==> src/rtl/i2c_eeprom_responder.sv <==
// I2C target emulating a 256-byte EEPROM: oversampled bus decode, open-drain SDA enable,
// and a synchronous 256x8 memory port with an auto-incrementing address pointer.
`timescale 1ns/1ps

module i2c_eeprom_responder #(
  parameter logic [6:0] DEV_ADDR = 7'h50
) (
  input  logic       clk,
  input  logic       reset_n,
  input  logic       scl_i,
  input  logic       sda_i,
  output logic       sda_oe,
  output logic [7:0] mem_addr,
  output logic       mem_we,
  output logic [7:0] mem_wdata,
  output logic       mem_re,
  input  logic [7:0] mem_rdata,
  output logic       busy
);

  typedef enum logic [3:0] {
    S_IDLE,
    S_DEV_ADDR,
    S_DEV_ACK,
    S_REG_ADDR,
    S_REG_ACK,
    S_WR_DATA,
    S_WR_ACK,
    S_RD_DATA,
    S_RD_ACK,
    S_WAIT_STOP
  } state_t;

  state_t     r_state;
  logic [1:0] r_sclSync;
  logic [1:0] r_sdaSync;
  logic       r_sclDly;
  logic       r_sdaDly;
  logic [7:0] r_shift;
  logic [2:0] r_bitCnt;
  logic [7:0] r_pointer;
  logic       r_rw;
  logic       r_rdLoad;
  logic       r_sdaOe;
  logic [7:0] r_memAddr;
  logic       r_memWe;
  logic [7:0] r_memWdata;
  logic       r_memRe;
  logic       r_busy;

  logic       w_scl;
  logic       w_sda;
  logic       w_sclRise;
  logic       w_sclFall;
  logic       w_start;
  logic       w_stop;
  logic       w_lastBit;
  logic [7:0] w_byte;

  // Synchroniser flops reset to the idle-high bus level so reset release never looks like an event.
  always_ff @(posedge clk or negedge reset_n) begin
    if (!reset_n) begin
      r_sclSync <= 2'b11;
      r_sdaSync <= 2'b11;
      r_sclDly  <= 1'b1;
      r_sdaDly  <= 1'b1;
    end else begin
      r_sclSync <= {r_sclSync[0], scl_i};
      r_sdaSync <= {r_sdaSync[0], sda_i};
      r_sclDly  <= r_sclSync[1];
      r_sdaDly  <= r_sdaSync[1];
    end
  end

  assign w_scl     = r_sclSync[1];
  assign w_sda     = r_sdaSync[1];
  assign w_sclRise = w_scl & ~r_sclDly;
  assign w_sclFall = ~w_scl & r_sclDly;
  assign w_start   = w_scl & r_sclDly & r_sdaDly & ~w_sda;
  assign w_stop    = w_scl & r_sclDly & ~r_sdaDly & w_sda;
  assign w_lastBit = (r_bitCnt == 3'd7);
  assign w_byte    = {r_shift[6:0], w_sda};

  // ACK states are entered on the 8th rising edge, pull SDA on the following fall, and exit on the 9th rise.
  always_ff @(posedge clk or negedge reset_n) begin
    if (!reset_n) begin
      r_state    <= S_IDLE;
      r_shift    <= 8'h00;
      r_bitCnt   <= 3'd0;
      r_pointer  <= 8'h00;
      r_rw       <= 1'b0;
      r_rdLoad   <= 1'b0;
      r_sdaOe    <= 1'b0;
      r_memAddr  <= 8'h00;
      r_memWe    <= 1'b0;
      r_memWdata <= 8'h00;
      r_memRe    <= 1'b0;
      r_busy     <= 1'b0;
    end else begin
      r_memWe  <= 1'b0;
      r_memRe  <= 1'b0;
      r_rdLoad <= r_memRe;
      // Read data arrives the cycle after the strobe; it is captured well before the next SCL fall.
      if (r_rdLoad) begin
        r_shift <= mem_rdata;
      end
      if (w_stop) begin
        r_state <= S_IDLE;
        r_sdaOe <= 1'b0;
        r_busy  <= 1'b0;
      end else if (w_start) begin
        r_state  <= S_DEV_ADDR;
        r_bitCnt <= 3'd0;
        r_sdaOe  <= 1'b0;
      end else if (w_sclRise) begin
        case (r_state)
          S_DEV_ADDR: begin
            r_shift  <= w_byte;
            r_bitCnt <= r_bitCnt + 3'd1;
            if (w_lastBit) begin
              if (w_byte[7:1] == DEV_ADDR) begin
                r_state <= S_DEV_ACK;
                r_busy  <= 1'b1;
                r_rw    <= w_byte[0];
              end else begin
                r_state <= S_IDLE;
                r_busy  <= 1'b0;
              end
            end
          end
          S_DEV_ACK: begin
            r_bitCnt <= 3'd0;
            if (r_rw) begin
              r_memRe   <= 1'b1;
              r_memAddr <= r_pointer;
              r_state   <= S_RD_DATA;
            end else begin
              r_state <= S_REG_ADDR;
            end
          end
          S_REG_ADDR: begin
            r_shift  <= w_byte;
            r_bitCnt <= r_bitCnt + 3'd1;
            if (w_lastBit) begin
              r_pointer <= w_byte;
              r_state   <= S_REG_ACK;
            end
          end
          S_REG_ACK, S_WR_ACK: begin
            r_bitCnt <= 3'd0;
            r_state  <= S_WR_DATA;
          end
          S_WR_DATA: begin
            r_shift  <= w_byte;
            r_bitCnt <= r_bitCnt + 3'd1;
            if (w_lastBit) begin
              r_memWe    <= 1'b1;
              r_memAddr  <= r_pointer;
              r_memWdata <= w_byte;
              r_pointer  <= r_pointer + 8'd1;
              r_state    <= S_WR_ACK;
            end
          end
          S_RD_DATA: begin
            r_shift  <= {r_shift[6:0], 1'b0};
            r_bitCnt <= r_bitCnt + 3'd1;
            if (w_lastBit) begin
              r_pointer <= r_pointer + 8'd1;
              r_state   <= S_RD_ACK;
            end
          end
          S_RD_ACK: begin
            if (!w_sda) begin
              r_memRe   <= 1'b1;
              r_memAddr <= r_pointer;
              r_bitCnt  <= 3'd0;
              r_state   <= S_RD_DATA;
            end else begin
              r_state <= S_WAIT_STOP;
            end
          end
          default: begin
          end
        endcase
      end else if (w_sclFall) begin
        case (r_state)
          S_DEV_ACK, S_REG_ACK, S_WR_ACK: r_sdaOe <= 1'b1;
          S_RD_DATA:                      r_sdaOe <= ~r_shift[7];
          default:                        r_sdaOe <= 1'b0;
        endcase
      end
    end
  end

  assign sda_oe    = r_sdaOe;
  assign mem_addr  = r_memAddr;
  assign mem_we    = r_memWe;
  assign mem_wdata = r_memWdata;
  assign mem_re    = r_memRe;
  assign busy      = r_busy;

endmodule

==> config.mk <==
export PLATFORM = asap7
export DESIGN_NAME = i2c_eeprom_responder
export DESIGN_NICKNAME = d
export VERILOG_FILES = /design/src/rtl/i2c_eeprom_responder.sv
export SDC_FILE = /design/constraint.sdc
export NUM_CORES = 1
export LEC_CHECK = 0
export BUFFER_PORTS_ARGS = -buffer_cell BUFx2_ASAP7_75t_R
export CORE_ASPECT_RATIO = 0.6
export CORE_MARGIN = 1.2
export CORE_UTILIZATION = 55
export CORNER = WC
export DETAILED_ROUTE_END_ITERATION = 8
export HOLD_SLACK_MARGIN = 15.0
export PLACE_DENSITY = 0.73
export SYNTH_ARGS = -nofsm -noshare
export SYNTH_HDL_FRONTEND = slang
export SYNTH_SLANG_ARGS = --single-unit
==> constraint.sdc <==
# times in ps, capacitances in fF
create_clock -name clk -period 647 [get_ports clk]
set_clock_uncertainty 10 [all_clocks]
set_input_delay 32.35 -clock clk [delete_from_list [all_inputs] [get_ports clk]]
set_output_delay 32.35 -clock clk [all_outputs]
set_load 10 [all_outputs]
==> flow_results.xml <==
<?xml version="1.0" encoding="UTF-8"?>
<metrics>
  <group name="outcome">
    <metric name="outcome" unit="">completed</metric>
  </group>
  <group name="sta">
    <metric name="worst_slew_pin_slew" unit="ps">229</metric>
    <metric name="final_hold_viol_count" unit="">0</metric>
    <metric name="fin_tns_setup" unit="ps">0</metric>
    <metric name="final_min_period_over_clock_period" unit="">0.781</metric>
    <metric name="final-setup-viol-count" unit="">0</metric>
    <metric name="fmaxAchievable" unit="GHz">1.98</metric>
    <metric name="rsz0062_at_grt" unit="">false</metric>
    <metric name="max_slew_margin" unit="">0.285</metric>
    <metric name="final_period_minus_worst_setup_slack" unit="ps">505</metric>
    <metric name="timing.final.max_slew_violations" unit="">0</metric>
    <metric name="timing.final.ws_setup" unit="ps">142</metric>
  </group>
  <group name="drt">
    <metric name="drt-wirelength-per-cell" unit="um">1.81</metric>
    <metric name="m4_length" unit="um">89</metric>
    <metric name="drt-vias-per-instance" unit="">6.80</metric>
    <metric name="drt-m2-wl" unit="um">330</metric>
    <metric name="detailroute.wirelength.m3" unit="um">324</metric>
    <metric name="vias" unit="">2849</metric>
    <metric name="detailedRoute.firstIterationViolations" unit="">121</metric>
    <metric name="detail_route.wirelength" unit="um">758</metric>
    <metric name="drc" unit="">0</metric>
    <metric name="detail-route-antenna-nets" unit="">0</metric>
    <metric name="drtPass1Iterations" unit="">4</metric>
  </group>
  <group name="power_and_ir_drop">
    <metric name="power.internal" unit="W">0.0000937</metric>
    <metric name="p_seq_frac" unit="">0.507</metric>
    <metric name="leakage_power_figure" unit="nW">493</metric>
    <metric name="power.share.combinational" unit="">0.215</metric>
    <metric name="pwr-share-clk" unit="">0.277</metric>
    <metric name="power_switching_share" unit="">0.363</metric>
    <metric name="power.density_cell_area" unit="nW/um^2">3130</metric>
    <metric name="vdd_ir_drop_max" unit="V">0.00130</metric>
    <metric name="switching_power" unit="W">0.0000536</metric>
  </group>
  <group name="floorplan">
    <metric name="dieWidth" unit="um">13.5</metric>
    <metric name="die_footprint" unit="sq um">122</metric>
    <metric name="floorplan.initialDensity" unit="">0.569</metric>
    <metric name="io_pins" unit="">32</metric>
    <metric name="die_height" unit="um">9.06</metric>
    <metric name="core_region_area" unit="sq um">71.4</metric>
    <metric name="row_count" unit="">24</metric>
  </group>
  <group name="place">
    <metric name="io_buffers" unit="">31</metric>
    <metric name="dp_hpwl" unit="um">554</metric>
    <metric name="finalWeightedCongestion" unit="">0.580</metric>
    <metric name="pre_cts_ws" unit="ps">148</metric>
  </group>
  <group name="worst_setup_path">
    <metric name="critPathBufInv" unit="">2</metric>
    <metric name="path_cells" unit="">INVx3 &gt; AND4x2 &gt; BUFx2 &gt; AND3x1 &gt; OA211x2</metric>
    <metric name="path_class" unit="">flip-flop to flip-flop</metric>
    <metric name="path_depth_of_the_worst_reg2reg_path" unit="">5</metric>
    <metric name="worst_setup_path_end_kind" unit="">flip-flop</metric>
    <metric name="crit-reg2reg-capture" unit="">r_pointer[0]</metric>
    <metric name="critical_path_start_type" unit="">flip-flop</metric>
    <metric name="critPathMaxStageDelay" unit="ps">149</metric>
    <metric name="r2r-start" unit="">r_state[0]</metric>
    <metric name="critPathCapture" unit="">r_pointer[0]</metric>
    <metric name="worst_setup_path_startpoint" unit="">r_state[0]</metric>
    <metric name="register_to_register_path_setup_slack" unit="ps">142</metric>
    <metric name="crit_path_max_fanout" unit="">13</metric>
    <metric name="path_delay_family" unit="">simple AND/OR/NAND/NOR gates</metric>
    <metric name="critPathSlowestCell" unit="">DFFASRHQNx1_ASAP7_75t_R</metric>
    <metric name="worst-endpoint-required" unit="ps">696</metric>
    <metric name="worst-path-stages" unit="">5</metric>
    <metric name="critPathArrivalTime" unit="ps">554</metric>
  </group>
  <group name="cts">
    <metric name="clk_pin_slew" unit="ps">44</metric>
    <metric name="number_of_buffers_created_by_cts" unit="">5</metric>
    <metric name="max-clock-path-buffers" unit="">2</metric>
    <metric name="htree_num_levels" unit="">2</metric>
    <metric name="clock_sinks" unit="">51</metric>
    <metric name="cts-resized-gates" unit="">0</metric>
    <metric name="post-cts-setup-buffer-count" unit="">0</metric>
    <metric name="insertion_delay" unit="ps">85</metric>
    <metric name="cts_root_buffer" unit="">BUFx4_ASAP7_75t_R</metric>
    <metric name="tritoncts" unit="">built</metric>
  </group>
  <group name="finish">
    <metric name="final_layout_size_suffix_gt1_frac" unit="">0.329</metric>
    <metric name="area.growth.synth_to_final" unit="%">16.2</metric>
    <metric name="multi_input_comb_area" unit="sq um">17.3</metric>
    <metric name="antennaDiodeCount" unit="">0</metric>
    <metric name="fillerInstances" unit="">421</metric>
    <metric name="regArea" unit="sq um">19.3</metric>
    <metric name="fin_nets" unit="">382</metric>
  </group>
  <group name="synthesis">
    <metric name="synthCells" unit="">272</metric>
    <metric name="seq_area_frac_synth" unit="">0.476</metric>
    <metric name="post_synth.cell_area_avg" unit="sq um">0.149</metric>
    <metric name="post_synth_instance_area" unit="sq um">40.6</metric>
    <metric name="netlist-cell-type-count" unit="">40</metric>
    <metric name="synth.yosys.warnings" unit="">1</metric>
    <metric name="postSynthRegisterBits" unit="">51</metric>
  </group>
  <group name="global_route">
    <metric name="grt_max_degree" unit="">24</metric>
    <metric name="grt_remaining_overflow" unit="">0</metric>
    <metric name="first_global_vias" unit="">2540</metric>
    <metric name="global_route_wire_length_before_repair" unit="um">1250</metric>
    <metric name="gr-usage-all-layers" unit="">0.0798</metric>
  </group>
  <group name="min_path">
    <metric name="min_from" unit="">mem_rdata[3]</metric>
    <metric name="hold_path_class" unit="">primary input to flip-flop</metric>
  </group>
  <group name="run">
    <metric name="maxCapViolCount" unit="">0</metric>
  </group>
</metrics>
tightest hold or removal path: cells and delay by family:
kind            cells  cell delay, ps
simple gates        1              12
compound gates      2              45
buf+inv             2              49
Yosys cell counts (all sizes together):
| library cell | instances | area [sq um] |
|---|---|---|
| DFFASRHQN | 51 | 19.3 |
| INV | 41 | 1.85 |
| OA21 | 27 | 2.76 |
| NAND2 | 22 | 1.98 |
| BUF | 16 | 2.07 |
| AOI21 | 15 | 1.75 |
| AO21 | 13 | 1.14 |
| NOR2 | 12 | 1.11 |
| OR3 | 12 | 1.05 |
| OA211 | 10 | 1.17 |
| AND4 | 7 | 0.758 |
| AO32 | 6 | 0.700 |
| AND2 | 5 | 0.496 |
| AND3 | 5 | 0.452 |
| AOI22 | 4 | 0.583 |
| OAI22 | 4 | 0.583 |
| OR4 | 4 | 0.408 |
| OAI21 | 3 | 0.350 |
| OR2 | 3 | 0.292 |
| OR5 | 3 | 0.350 |
| AO22 | 2 | 0.262 |
| AND5 | 1 | 0.117 |
| AO211 | 1 | 0.233 |
| AO221 | 1 | 0.146 |
| AOI211 | 1 | 0.175 |
| NAND3 | 1 | 0.292 |
| TIEHI | 1 | 0.0437 |
| XOR2 | 1 | 0.160 |
metrics by stage:
stage	std cells	util	hold slack (ps)	area, sq um	total power, W
after floorplan	322	-	-20.5	42.8	0.000102
after global placement	387	0.624	29.3	44.5	0.000106
after detailed placement	387	0.624	29.3	44.5	0.000106
after CTS	419	0.661	15.9	47.2	0.000148
after global routing	419	0.661	15.2	47.2	0.000153
final	419	0.661	16.8	47.2	0.000148
kinds of logic (layout without fill, tap and decap cells):
group,count (synthesis),count (layout),share of synthesized area
flops,51,51,0.476
compound gates,87,87,0.242
buf+inv,57,106,0.0966
other cells,1,51,0.00108
simple gates,75,75,0.180
xor+xnor,1,1,0.00395
worst min-delay path by stage:
stage,to,cells past startpoint
final,r_shift[3],5
after global placement,r_sclSync[0],1
after floorplan,r_sclDly,0
after CTS,r_shift[3],5
after detailed placement,r_sdaSync[0],1
after global routing,r_shift[3],5
state kept, by name, indices dropped and copies added (netlist names), 2 cells and up:
register   cells
mem_addr       8
mem_wdata      8
r_pointer      8
r_shift        8
r_state        4
r_bitCnt       3
r_sclSync      2
r_sdaSync      2
repair_timing:
action / 4_1_cts / 5_1_grt
hold endpoints to repair: 38 / 0
endpoints found under the setup margin: 0 / 0
hold buffers: 24 / 0
layout make-up:
type / count / share of cell area
Clock inverter: 2 / 0.00371
Multi-Input combinational cell: 163 / 0.367
Sequential cell: 51 / 0.410
Clock buffer: 6 / 0.0151
Tap cell: 48 / 0.0297
Tie cell: 51 / 0.0473
Inverter: 41 / 0.0393
Timing Repair Buffer: 57 / 0.0881
power groups by stage:
| stage | combinational, W | sequential, W | clock (W) |
|---|---|---|---|
| floorplan | 0.0000295 | 0.0000726 | 0 |
| global placement | 0.0000293 | 0.0000764 | 0 |
| detailed placement | 0.0000297 | 0.0000766 | 0 |
| CTS | 0.0000317 | 0.0000749 | 0.0000417 |
| global route | 0.0000338 | 0.0000758 | 0.0000437 |
| finish | 0.0000318 | 0.0000750 | 0.0000410 |
layer usage:
metal,track usage,share of wire,up-vias
M1,-,-,1076
M2,0.209,0.44,1555
M3,0.136,0.43,201
M4,0.0303,0.12,17
M5,0.0152,0.017,0
M6,0,0,0
M7,0,0,-
cells in the final DEF, fill, tap and decap left out, drive strengths merged, types with 3 or more instances in the layout:
cell and n:
BUF 63, DFFASRHQN 51, TIEHI 51, INV 43, OA21 27, NAND2 22
AOI21 15, AO21 13, OR3 12, NOR2 12, OA211 10, AND4 7
AO32 6, AND3 5, AND2 5, OR4 4, AOI22 4, OAI22 4
OR5 3, OAI21 3, OR2 3
(Power assumes the default switching activity.)
